[src/rtl/parking_pkg.sv]
// Shared definitions for the parking gate sequencer and the occupancy block.
package parking_pkg;

  typedef enum logic [2:0] {
    IDLE    = 3'd0,
    WAIT_ID = 3'd1,
    CHECK   = 3'd2,
    OPEN    = 3'd3,
    CLOSE   = 3'd4,
    REJECT  = 3'd5
  } gate_state_t;

  localparam int CYCLES_PER_MIN = 60;
  localparam int UNI_CAP        = 200;
  localparam int VISITOR_CAP    = 500;

  function automatic int minutes_to_cycles(input int minutes);
    return minutes * CYCLES_PER_MIN;
  endfunction

endpackage

[src/rtl/gate_debounce.sv]
// Level debounce: hit is high on the DEBOUNCE-th consecutive enabled cycle with level high.
module gate_debounce #(
  parameter int DEBOUNCE = 4
) (
  input  logic clk,
  input  logic rst_n,
  input  logic en,
  input  logic level,
  output logic hit
);

  localparam int CW = $clog2(DEBOUNCE + 1);

  logic [CW-1:0] cnt;

  // Run-length counter; any low or disabled cycle restarts it, saturates at DEBOUNCE.
  always_ff @(posedge clk or negedge rst_n) begin
    if (!rst_n) begin
      cnt <= '0;
    end else if (!en || !level) begin
      cnt <= '0;
    end else if (cnt != CW'(DEBOUNCE)) begin
      cnt <= cnt + CW'(1);
    end
  end

  assign hit = en && level && (cnt == CW'(DEBOUNCE - 1));

endmodule

[src/rtl/parking_gate_ctrl.sv]
// Gate-side sequencer: debounce arrival, wait for permit, check vacancy,
// drive the barrier and emit one event pulse per vehicle that clears it.
//
// state   | meaning
// IDLE    | barrier closed, waiting for a stable vehicle presence
// WAIT_ID | vehicle present, waiting for a permit read
// CHECK   | one cycle: vacancy decision (skipped on exit gates)
// OPEN    | barrier up, waiting for the vehicle to cross the pass loop
// CLOSE   | barrier down, hold-off before accepting a new vehicle
// REJECT  | reject lamp lit until hold time elapsed and vehicle gone
module parking_gate_ctrl
  import parking_pkg::*;
#(
  parameter bit EXIT_GATE    = 1'b0,
  parameter int DEBOUNCE     = 4,
  parameter int ID_TIMEOUT   = minutes_to_cycles(20),
  parameter int PASS_TIMEOUT = 600,
  parameter int CLOSE_HOLD   = 8,
  parameter int REJECT_HOLD  = 16
) (
  input  logic       clk,
  input  logic       rst_n,
  input  logic       car_detect,
  input  logic       pass_sensor,
  input  logic       card_valid,
  input  logic       is_uni_card,
  input  logic       uni_is_vacated_space,
  input  logic       is_vacated_space,
  output logic       barrier_open,
  output logic       reject_lamp,
  output logic       car_event,
  output logic       is_uni_event,
  output logic       abort_pulse,
  output logic [2:0] state_dbg
);

  localparam int IW  = $clog2(ID_TIMEOUT + 1);
  localparam int PW  = $clog2(PASS_TIMEOUT + 1);
  localparam int CHW = $clog2(CLOSE_HOLD + 1);
  localparam int RW  = $clog2(REJECT_HOLD + 1);

  gate_state_t    st;
  logic           cls_q;
  logic           seen_q;
  logic [IW-1:0]  id_cnt;
  logic [PW-1:0]  pass_cnt;
  logic [CHW-1:0] close_cnt;
  logic [RW-1:0]  rej_cnt;
  logic           det_hit;
  logic           leave_hit;

  gate_debounce #(.DEBOUNCE(DEBOUNCE)) u_arrive (
    .clk   (clk),
    .rst_n (rst_n),
    .en    (st == IDLE),
    .level (car_detect),
    .hit   (det_hit)
  );

  gate_debounce #(.DEBOUNCE(DEBOUNCE)) u_leave (
    .clk   (clk),
    .rst_n (rst_n),
    .en    (st == WAIT_ID),
    .level (!car_detect),
    .hit   (leave_hit)
  );

  // Sequencer with registered outputs; pulses default low every cycle.
  always_ff @(posedge clk or negedge rst_n) begin
    if (!rst_n) begin
      st           <= IDLE;
      cls_q        <= 1'b0;
      seen_q       <= 1'b0;
      id_cnt       <= '0;
      pass_cnt     <= '0;
      close_cnt    <= '0;
      rej_cnt      <= '0;
      barrier_open <= 1'b0;
      reject_lamp  <= 1'b0;
      car_event    <= 1'b0;
      is_uni_event <= 1'b0;
      abort_pulse  <= 1'b0;
    end else begin
      car_event    <= 1'b0;
      is_uni_event <= 1'b0;
      abort_pulse  <= 1'b0;
      case (st)
        IDLE: begin
          if (det_hit) begin
            st     <= WAIT_ID;
            id_cnt <= '0;
          end
        end
        WAIT_ID: begin
          if (card_valid) begin
            cls_q <= is_uni_card;
            st    <= CHECK;
          end else if (leave_hit) begin
            st <= IDLE;
          end else if (id_cnt == IW'(ID_TIMEOUT - 1)) begin
            st          <= REJECT;
            abort_pulse <= 1'b1;
            reject_lamp <= 1'b1;
            rej_cnt     <= '0;
          end else begin
            id_cnt <= id_cnt + IW'(1);
          end
        end
        CHECK: begin
          if (EXIT_GATE || (cls_q ? uni_is_vacated_space : is_vacated_space)) begin
            st           <= OPEN;
            barrier_open <= 1'b1;
            pass_cnt     <= '0;
            seen_q       <= 1'b0;
          end else begin
            st          <= REJECT;
            reject_lamp <= 1'b1;
            rej_cnt     <= '0;
          end
        end
        OPEN: begin
          if (pass_sensor) begin
            seen_q <= 1'b1;
          end
          // A vehicle still over the loop at timeout keeps the barrier up.
          if (seen_q && !pass_sensor) begin
            car_event    <= 1'b1;
            is_uni_event <= cls_q;
            st           <= CLOSE;
            barrier_open <= 1'b0;
            close_cnt    <= '0;
          end else if (!pass_sensor && (pass_cnt >= PW'(PASS_TIMEOUT - 1))) begin
            abort_pulse  <= 1'b1;
            st           <= CLOSE;
            barrier_open <= 1'b0;
            close_cnt    <= '0;
          end
          if (pass_cnt != PW'(PASS_TIMEOUT)) begin
            pass_cnt <= pass_cnt + PW'(1);
          end
        end
        CLOSE: begin
          if (close_cnt == CHW'(CLOSE_HOLD - 1)) begin
            st <= IDLE;
          end else begin
            close_cnt <= close_cnt + CHW'(1);
          end
        end
        REJECT: begin
          if ((rej_cnt >= RW'(REJECT_HOLD - 1)) && !car_detect) begin
            st          <= IDLE;
            reject_lamp <= 1'b0;
          end
          if (rej_cnt != RW'(REJECT_HOLD)) begin
            rej_cnt <= rej_cnt + RW'(1);
          end
        end
        default: begin
          st           <= IDLE;
          barrier_open <= 1'b0;
          reject_lamp  <= 1'b0;
        end
      endcase
    end
  end

  assign state_dbg = st;

endmodule
[config.mk]
export PLATFORM = ihp-sg13g2
export DESIGN_NAME = parking_gate_ctrl
export DESIGN_NICKNAME = d
export VERILOG_FILES = /design/src/rtl/parking_pkg.sv /design/src/rtl/gate_debounce.sv /design/src/rtl/parking_gate_ctrl.sv
export SDC_FILE = /design/constraint.sdc
export NUM_CORES = 1
export LEC_CHECK = 0
export BUFFER_PORTS_ARGS = -buffer_cell sg13g2_buf_4
export CORE_UTILIZATION = 50
export DETAILED_ROUTE_END_ITERATION = 8
export PLACE_DENSITY = 0.8
export REMOVE_ABC_BUFFERS = 1
export SYNTH_ARGS = -nofsm -noshare
export SYNTH_HDL_FRONTEND = slang
export SYNTH_SLANG_ARGS = --single-unit
export TNS_END_PERCENT = 50
[constraint.sdc]
create_clock -name clk -period 1.79 [get_ports clk]
set_clock_uncertainty 0.15 [all_clocks]
set_input_delay 0 -clock clk [delete_from_list [all_inputs] [get_ports clk]]
set_output_delay 0 -clock clk [all_outputs]
set_load 0.02 [all_outputs]
==> flow_summary.toml, run 1 <==
[floorplan]
die-area_mm2 = 0.0168
rows = 24
taps = 0
start_util = 0.526
fp.dieW_um = 130
core_area_mm2 = 0.00853
io_pins = 16
die_y_um = 130

[worst_hold_path]
holdCritPathClass = "in -> reg"
min_path_cells = 4

[setup_path]
reg2reg_setup_slack_ns = 0.19
worstSetupPathType = "reg -> reg"
reg2regPathDepth = 5
worst_setup_path_end_kind = "flip-flop"
cp.required_ns = 1.75
cp_max_fo = 6
critPathLaunchType = "flip-flop"
cp.arrival_ns = 1.56

[pwr]
total_leakage_power_nw = 243
total_power_mw = 3.09
vdd_ir_drop_max_mv = 7.07
pwr_density_cell_mw_per_mm2 = 622

[global_routing]
metal3_usage = 0.0869
antenna_found_initial = 0
grt.metal2_usage = 0.162
grt_pass1_wl_um = 11700
gr-usage-metal4 = 0
grt_usage = 0.0597
grt-ovfl-total = 0
grt.busiest_layer = "Metal2"
first_global_vias = 1958
grt_max_degree = 9

[clock_network]
cts_buffer_depth = 2
cts.repair.resized = 0
clock-sinks = 46
root_buffer = "buf_4"
cts_tree = "built"
clk_latency_ns = 0.23
clk_pin_slew_ns = 0.05
htree_levels = 3
numCtsBuffers = 9

[synth]
ys_types = 32
yosys.area.top_type = "dfrbpq_1"
ys.flop_type = "dfrbpq_1"
synth.avg_cell_area_um2 = 15.7
ys_seq_elements = 46
synthTopCellsByArea = "dfrbpq_1 50%, nor2_1 5.5%, xnor2_1 4.2%"
syn_area_mm2 = 0.00449
syn_inst = 286
yosysTopAreaCellShare = 0.502
yosysWarnings = 1
yosysSeqAreaShare = 0.502

[sta]
hold_viol_final = 0
timing.slew.headroom = 0.856
setup_viol = 0
rsz0062_at_grt = "no"
finalCritPeriodShare = 0.893
hold-worst-slack_ns = 0.0622
fmax_mhz = 626
timing.setup.tns_ns = 0
worst_pin_slew_ns = 0.361
final_max_slew_viol_count = 0
drv_fanout = 0
post-route-min-period_ns = 1.60

[placement]
gp_congestion = 0.469
port-buffer-count = 15
dp_hpwl_um = 5260
place_area_mm2 = 0.00474

[layout]
syn_to_final_growth_pct = 10.8
stdcell_area_mm2 = 0.00498
register_area_mm2 = 0.00225
nets = 332
multi_input_area_mm2 = 0.00202
drive_gt1_frac = 0.0957
fin_util = 0.583
fillers = 470
diodes = 0

[drt]
ant_nets = 0
drt_iter0_markers = 133
via_per_inst = 6.30
dr_total_vias = 2040
drt-total-wl_um = 6990
drc_errors = 0
wl_per_cell_um = 21.6
first_pass_iters = 4

[status]
run_status = "completed"

[run]
drv_cap = 0
synth_stat cells (2+ instances only):
library cell and number:
dfrbpq_1 46, nor2_1 34, inv_1 25, o21ai_1 19, a21oi_1 17, nand2_1 17, nand3_1 16, nor3_1 13
xnor2_1 13, nand2b_1 9, a22oi_1 8, and2_1 8, nor2b_1 8, nand4_1 7, nor4_1 7, buf_1 4
buf_2 4, mux2_1 4, or3_1 4, a221oi_1 3, nor2b_2 3, or2_1 3, xor2_1 3, a21o_1 2
and4_1 2
stage by stage:
stage | setup WS [ns] | cells
after floorplan | 0.400 | 277
after global placement | 0.391 | 307
after detailed placement | 0.352 | 307
after CTS | 0.220 | 324
after global routing | 0.129 | 324
final | 0.191 | 324
per-layer routing:
metal / up-vias / wire, µm
Metal1: 1091 / -
Metal2: 919 / 3930
Metal3: 30 / 2930
Metal4: 0 / 132
Metal5: - / 0
final cells by class:
type / count / share of cell area
sequential: 46 / 0.453
multi-input combinational: 206 / 0.406
timing repair buffer: 36 / 0.0853
inverter: 25 / 0.0274
clock buffer: 9 / 0.0263
clock inverter: 2 / 0.00219
cells in the final DEF, fill, tap and decap left out:
cell type and instances:
nand4_1 7, mux2_1 4, or2_1 3, dfrbpq_1 46
inv_1 27, nand2b_1 9, dlygate4sd3_1 6, and4_1 2
o21ai_1 19, and3_2 1, a21o_1 2, nor2_2 1
buf_4 24, xor2_1 3, xnor2_1 13, a22oi_1 8
nand2_1 17, nor3_1 13, buf_1 15, and2_1 8
a21oi_1 17, nand3b_1 1, nand3_1 16, nor4_1 7
a21oi_2 1, a221oi_1 3, or3_1 4, nor2_1 34
nand2_2 1, nor2b_1 8, nor2b_2 3, and3_1 1
report_power, final:
group	switching, mW	internal [mW]	total, mW
combinational	0.433	0.350	0.782
clock	0.221	0.188	0.409
sequential	0.158	1.74	1.90
state kept, by name (all words and copies together) (netlist names):
name	flops
id_cnt	11
pass_cnt	10
rej_cnt	5
close_cnt	4
state_dbg	3
u_arrive.cnt	3
u_leave.cnt	3
abort_pulse	1
barrier_open	1
car_event	1
cls_q	1
is_uni_event	1
reject_lamp	1
seen_q	1
worst paths after layout:
| kind | end | start |
|---|---|---|
| max reg2reg | cls_q | state_dbg[0] |
| max | cls_q | state_dbg[0] |
| min in group asynchronous | u_leave.cnt[1] | rst_n |
| min reg2reg | close_cnt[3] | close_cnt[3] |
| max in group asynchronous | id_cnt[10] | rst_n |
| min | pass_cnt[2] | is_vacated_space |
cell families after synthesis:
kind of cell / synth area share
flip-flops: 0.502
XOR/XNOR: 0.0517
buffers and inverters: 0.0481
AO/OA/AOI/OAI: 0.111
multiplexers: 0.0162
AND/OR/NAND/NOR: 0.271
timing repair:
item / in CTS / in global routing
setup buffers: 0 / 0
endpoints found under the hold margin: 22 / 0
hold buffers: 6 / 0
endpoints found under the setup margin: 0 / 0
critical path: stages, from the launching register on:
cell           delay [ns]
dfrbpq_1             0.25
nor2b_2              0.19
and2_1               0.19
nand2_1              0.16
mux2_1               0.15
dlygate4sd3_1        0.37
No activity file was read; power rests on OpenSTA's default activity.
==> inputs of run 2 (changes only) <==
--- a/config.mk
+++ b/config.mk
@@ -5,10 +5,10 @@
 export SDC_FILE = /design/constraint.sdc
 export NUM_CORES = 1
 export LEC_CHECK = 0
-export BUFFER_PORTS_ARGS = -buffer_cell sg13g2_buf_4
 export CORE_UTILIZATION = 50
 export DETAILED_ROUTE_END_ITERATION = 8
-export PLACE_DENSITY = 0.8
+export DONT_BUFFER_PORTS = 1
+export PLACE_DENSITY = 0.78
 export REMOVE_ABC_BUFFERS = 1
 export SYNTH_ARGS = -nofsm -noshare
 export SYNTH_HDL_FRONTEND = slang
==> run 2 against run 1 <==
  * Non-clock buffer count shrank 13
  * Clock-buffer cell count did not move
  * Register-to-register slack got worse by 0.03 ns
  * Final cell count is 4.0% lower
  * Hold slack worse by 0.017 ns
  * Combinational power fell by 9.2%
  * Die area is the same
  * Setup slack got worse by 0.030 ns
  * Critical path depth stayed put
  * Highest routed layer unchanged
==> flow_summary.toml, run 2 (synthesis results as in run 1) <==
[layout]
fin_util = 0.561
layout.cells.most_common = "dfrbpq_1"
syn_to_final_growth_pct = 6.71
nets = 319
drive_gt1_frac = 0.0514
top_regs = "id_cnt x11, pass_cnt x10, rej_cnt x5"
largest_register = "id_cnt"
fillers = 471
diodes = 0
largest_reg_flops = 11
final_cell_mix = "46 x dfrbpq_1, 34 x nor2_1, 27 x inv_1"

[setup_path]
path_cells = "mux2_1 -> dlygate4sd3_1 -> nand3_1 -> a221oi_1 -> a221oi_1"
worst_setup_path_end_kind = "flip-flop"
worstSetupPathType = "reg -> reg"
timing.rr.end = "state_dbg[2]"
cp_max_fo = 4
cp_slowest_stage_delay_ns = 0.40
reg2regPathDepth = 5
critPathMostFrequentCell = "a221oi_1"
reg2reg_setup_slack_ns = 0.16
cp.arrival_ns = 1.57
timing.rr.start = "cls_q"
critPathLaunchType = "flip-flop"
cpMaxStageDelayCell = "dlygate4sd3_1"
cp.required_ns = 1.73

[drt]
first_pass_iters = 4
dr_total_vias = 2036
metal2_length_um = 3730
wl_per_cell_um = 23.2
drt-total-wl_um = 7220
via_per_inst = 6.55
wl_metal4_um = 194
ant_nets = 0
drc_errors = 0
dr_wl_metal3_um = 3300
drt_iter0_markers = 118

[floorplan]
io_pins = 16
die_y_um = 130
taps = 0
die-area_mm2 = 0.0168
rows = 24
core_area_mm2 = 0.00853
fp.dieW_um = 130
start_util = 0.526

[pwr]
vdd_ir_drop_max_mv = 5.33
pwr_density_cell_mw_per_mm2 = 635
total_leakage_power_nw = 253

[run]
drv_cap = 0

[sta]
fmax_mhz = 614
hold_viol_final = 0
rsz0062_at_grt = "no"
drv_fanout = 0
finalCritPeriodShare = 0.910
worst_pin_slew_ns = 0.395
timing.setup.tns_ns = 0
final_max_slew_viol_count = 0
timing.slew.headroom = 0.842
post-route-min-period_ns = 1.63
setup_viol = 0

[global_routing]
antenna_found_initial = 0
grt-ovfl-total = 0
grt_pass1_wl_um = 11800
grt_usage = 0.0610
first_global_vias = 2034
grt_max_degree = 47

[worst_hold_path]
min_path_cells = 3
min_from = "uni_is_vacated_space"
holdCritPathClass = "in -> reg"
hold_path_end = "pass_cnt[9]"

[clock_network]
htree_levels = 3
clk_pin_slew_ns = 0.05
root_buffer = "buf_4"
cts_buffer_depth = 2
clock-sinks = 46
clk_latency_ns = 0.23
numCtsBuffers = 9
cts_tree = "built"

[status]
run_status = "completed"

[placement]
dp_hpwl_um = 5080
gp_congestion = 0.476
port-buffer-count = 0
## run 2: routing by layer
layer,GRT usage,share of wire,up-vias
Metal1,-,-,1064
Metal3,0.0952,0.46,42
Metal4,0.00193,0.027,0
Metal5,0,0,-
Metal2,0.154,0.52,930
## run 2: per-stage QoR
step	instances	total power [mW]	setup slack, ns	instance area [µm²]	hold slack, ns
2_1_floorplan	277	2.40	0.400	4410	-0.0913
5_1_grt	311	3.22	0.0784	4790	0.0561
4_1_cts	303	3.05	0.179	4730	0.0205
3_3_place_gp	284	2.56	0.359	4460	-0.0848
6_report	311	3.04	0.162	4790	0.0454
3_5_place_dp	284	2.60	0.306	4460	-0.0805
## run 2: final cells by class
class / count / area, µm² / area share
multi-input cells: 206 / 2020 / 0.422
clock inverters: 2 / 10.9 / 0.00227
inverters: 25 / 136 / 0.0284
clock buffers: 9 / 131 / 0.0273
flip-flops and latches: 46 / 2250 / 0.470
repair buffers: 23 / 240 / 0.0500
## run 2: power by group
| group | internal (mW) | switching [mW] |
|---|---|---|
| Clock | 0.188 | 0.217 |
| Sequential | 1.74 | 0.183 |
| Combinational | 0.300 | 0.410 |
| Total | 2.23 | 0.809 |
## run 2: repair_timing
action / 4_1_cts / 5_1_grt
hold buffers: 8 / 0
endpoints found under the setup margin: 0 / 0
gates resized for setup: 0 / 0
hold endpoints to repair: 67 / 0
setup buffers: 0 / 0
## run 2: how the worst max path moves through the flow
stage            startpoint            to  cells after the start
5_1_grt               cls_q  state_dbg[2]                      5
4_1_cts               cls_q  state_dbg[2]                      5
3_5_place_dp   state_dbg[1]  close_cnt[2]                      5
2_1_floorplan  state_dbg[0]    id_cnt[10]                      5
6_report              cls_q  state_dbg[2]                      5
3_3_place_gp   state_dbg[0]    id_cnt[10]                      5
## run 2: worst max-delay path, delay by kind of cell, from the launching register on
kind / cells / cell delay (ns)
buffers and inverters: 1 / 0.40
AO/OA/AOI/OAI: 2 / 0.37
flip-flops: 1 / 0.21
multiplexers: 1 / 0.19
AND/OR/NAND/NOR: 1 / 0.19
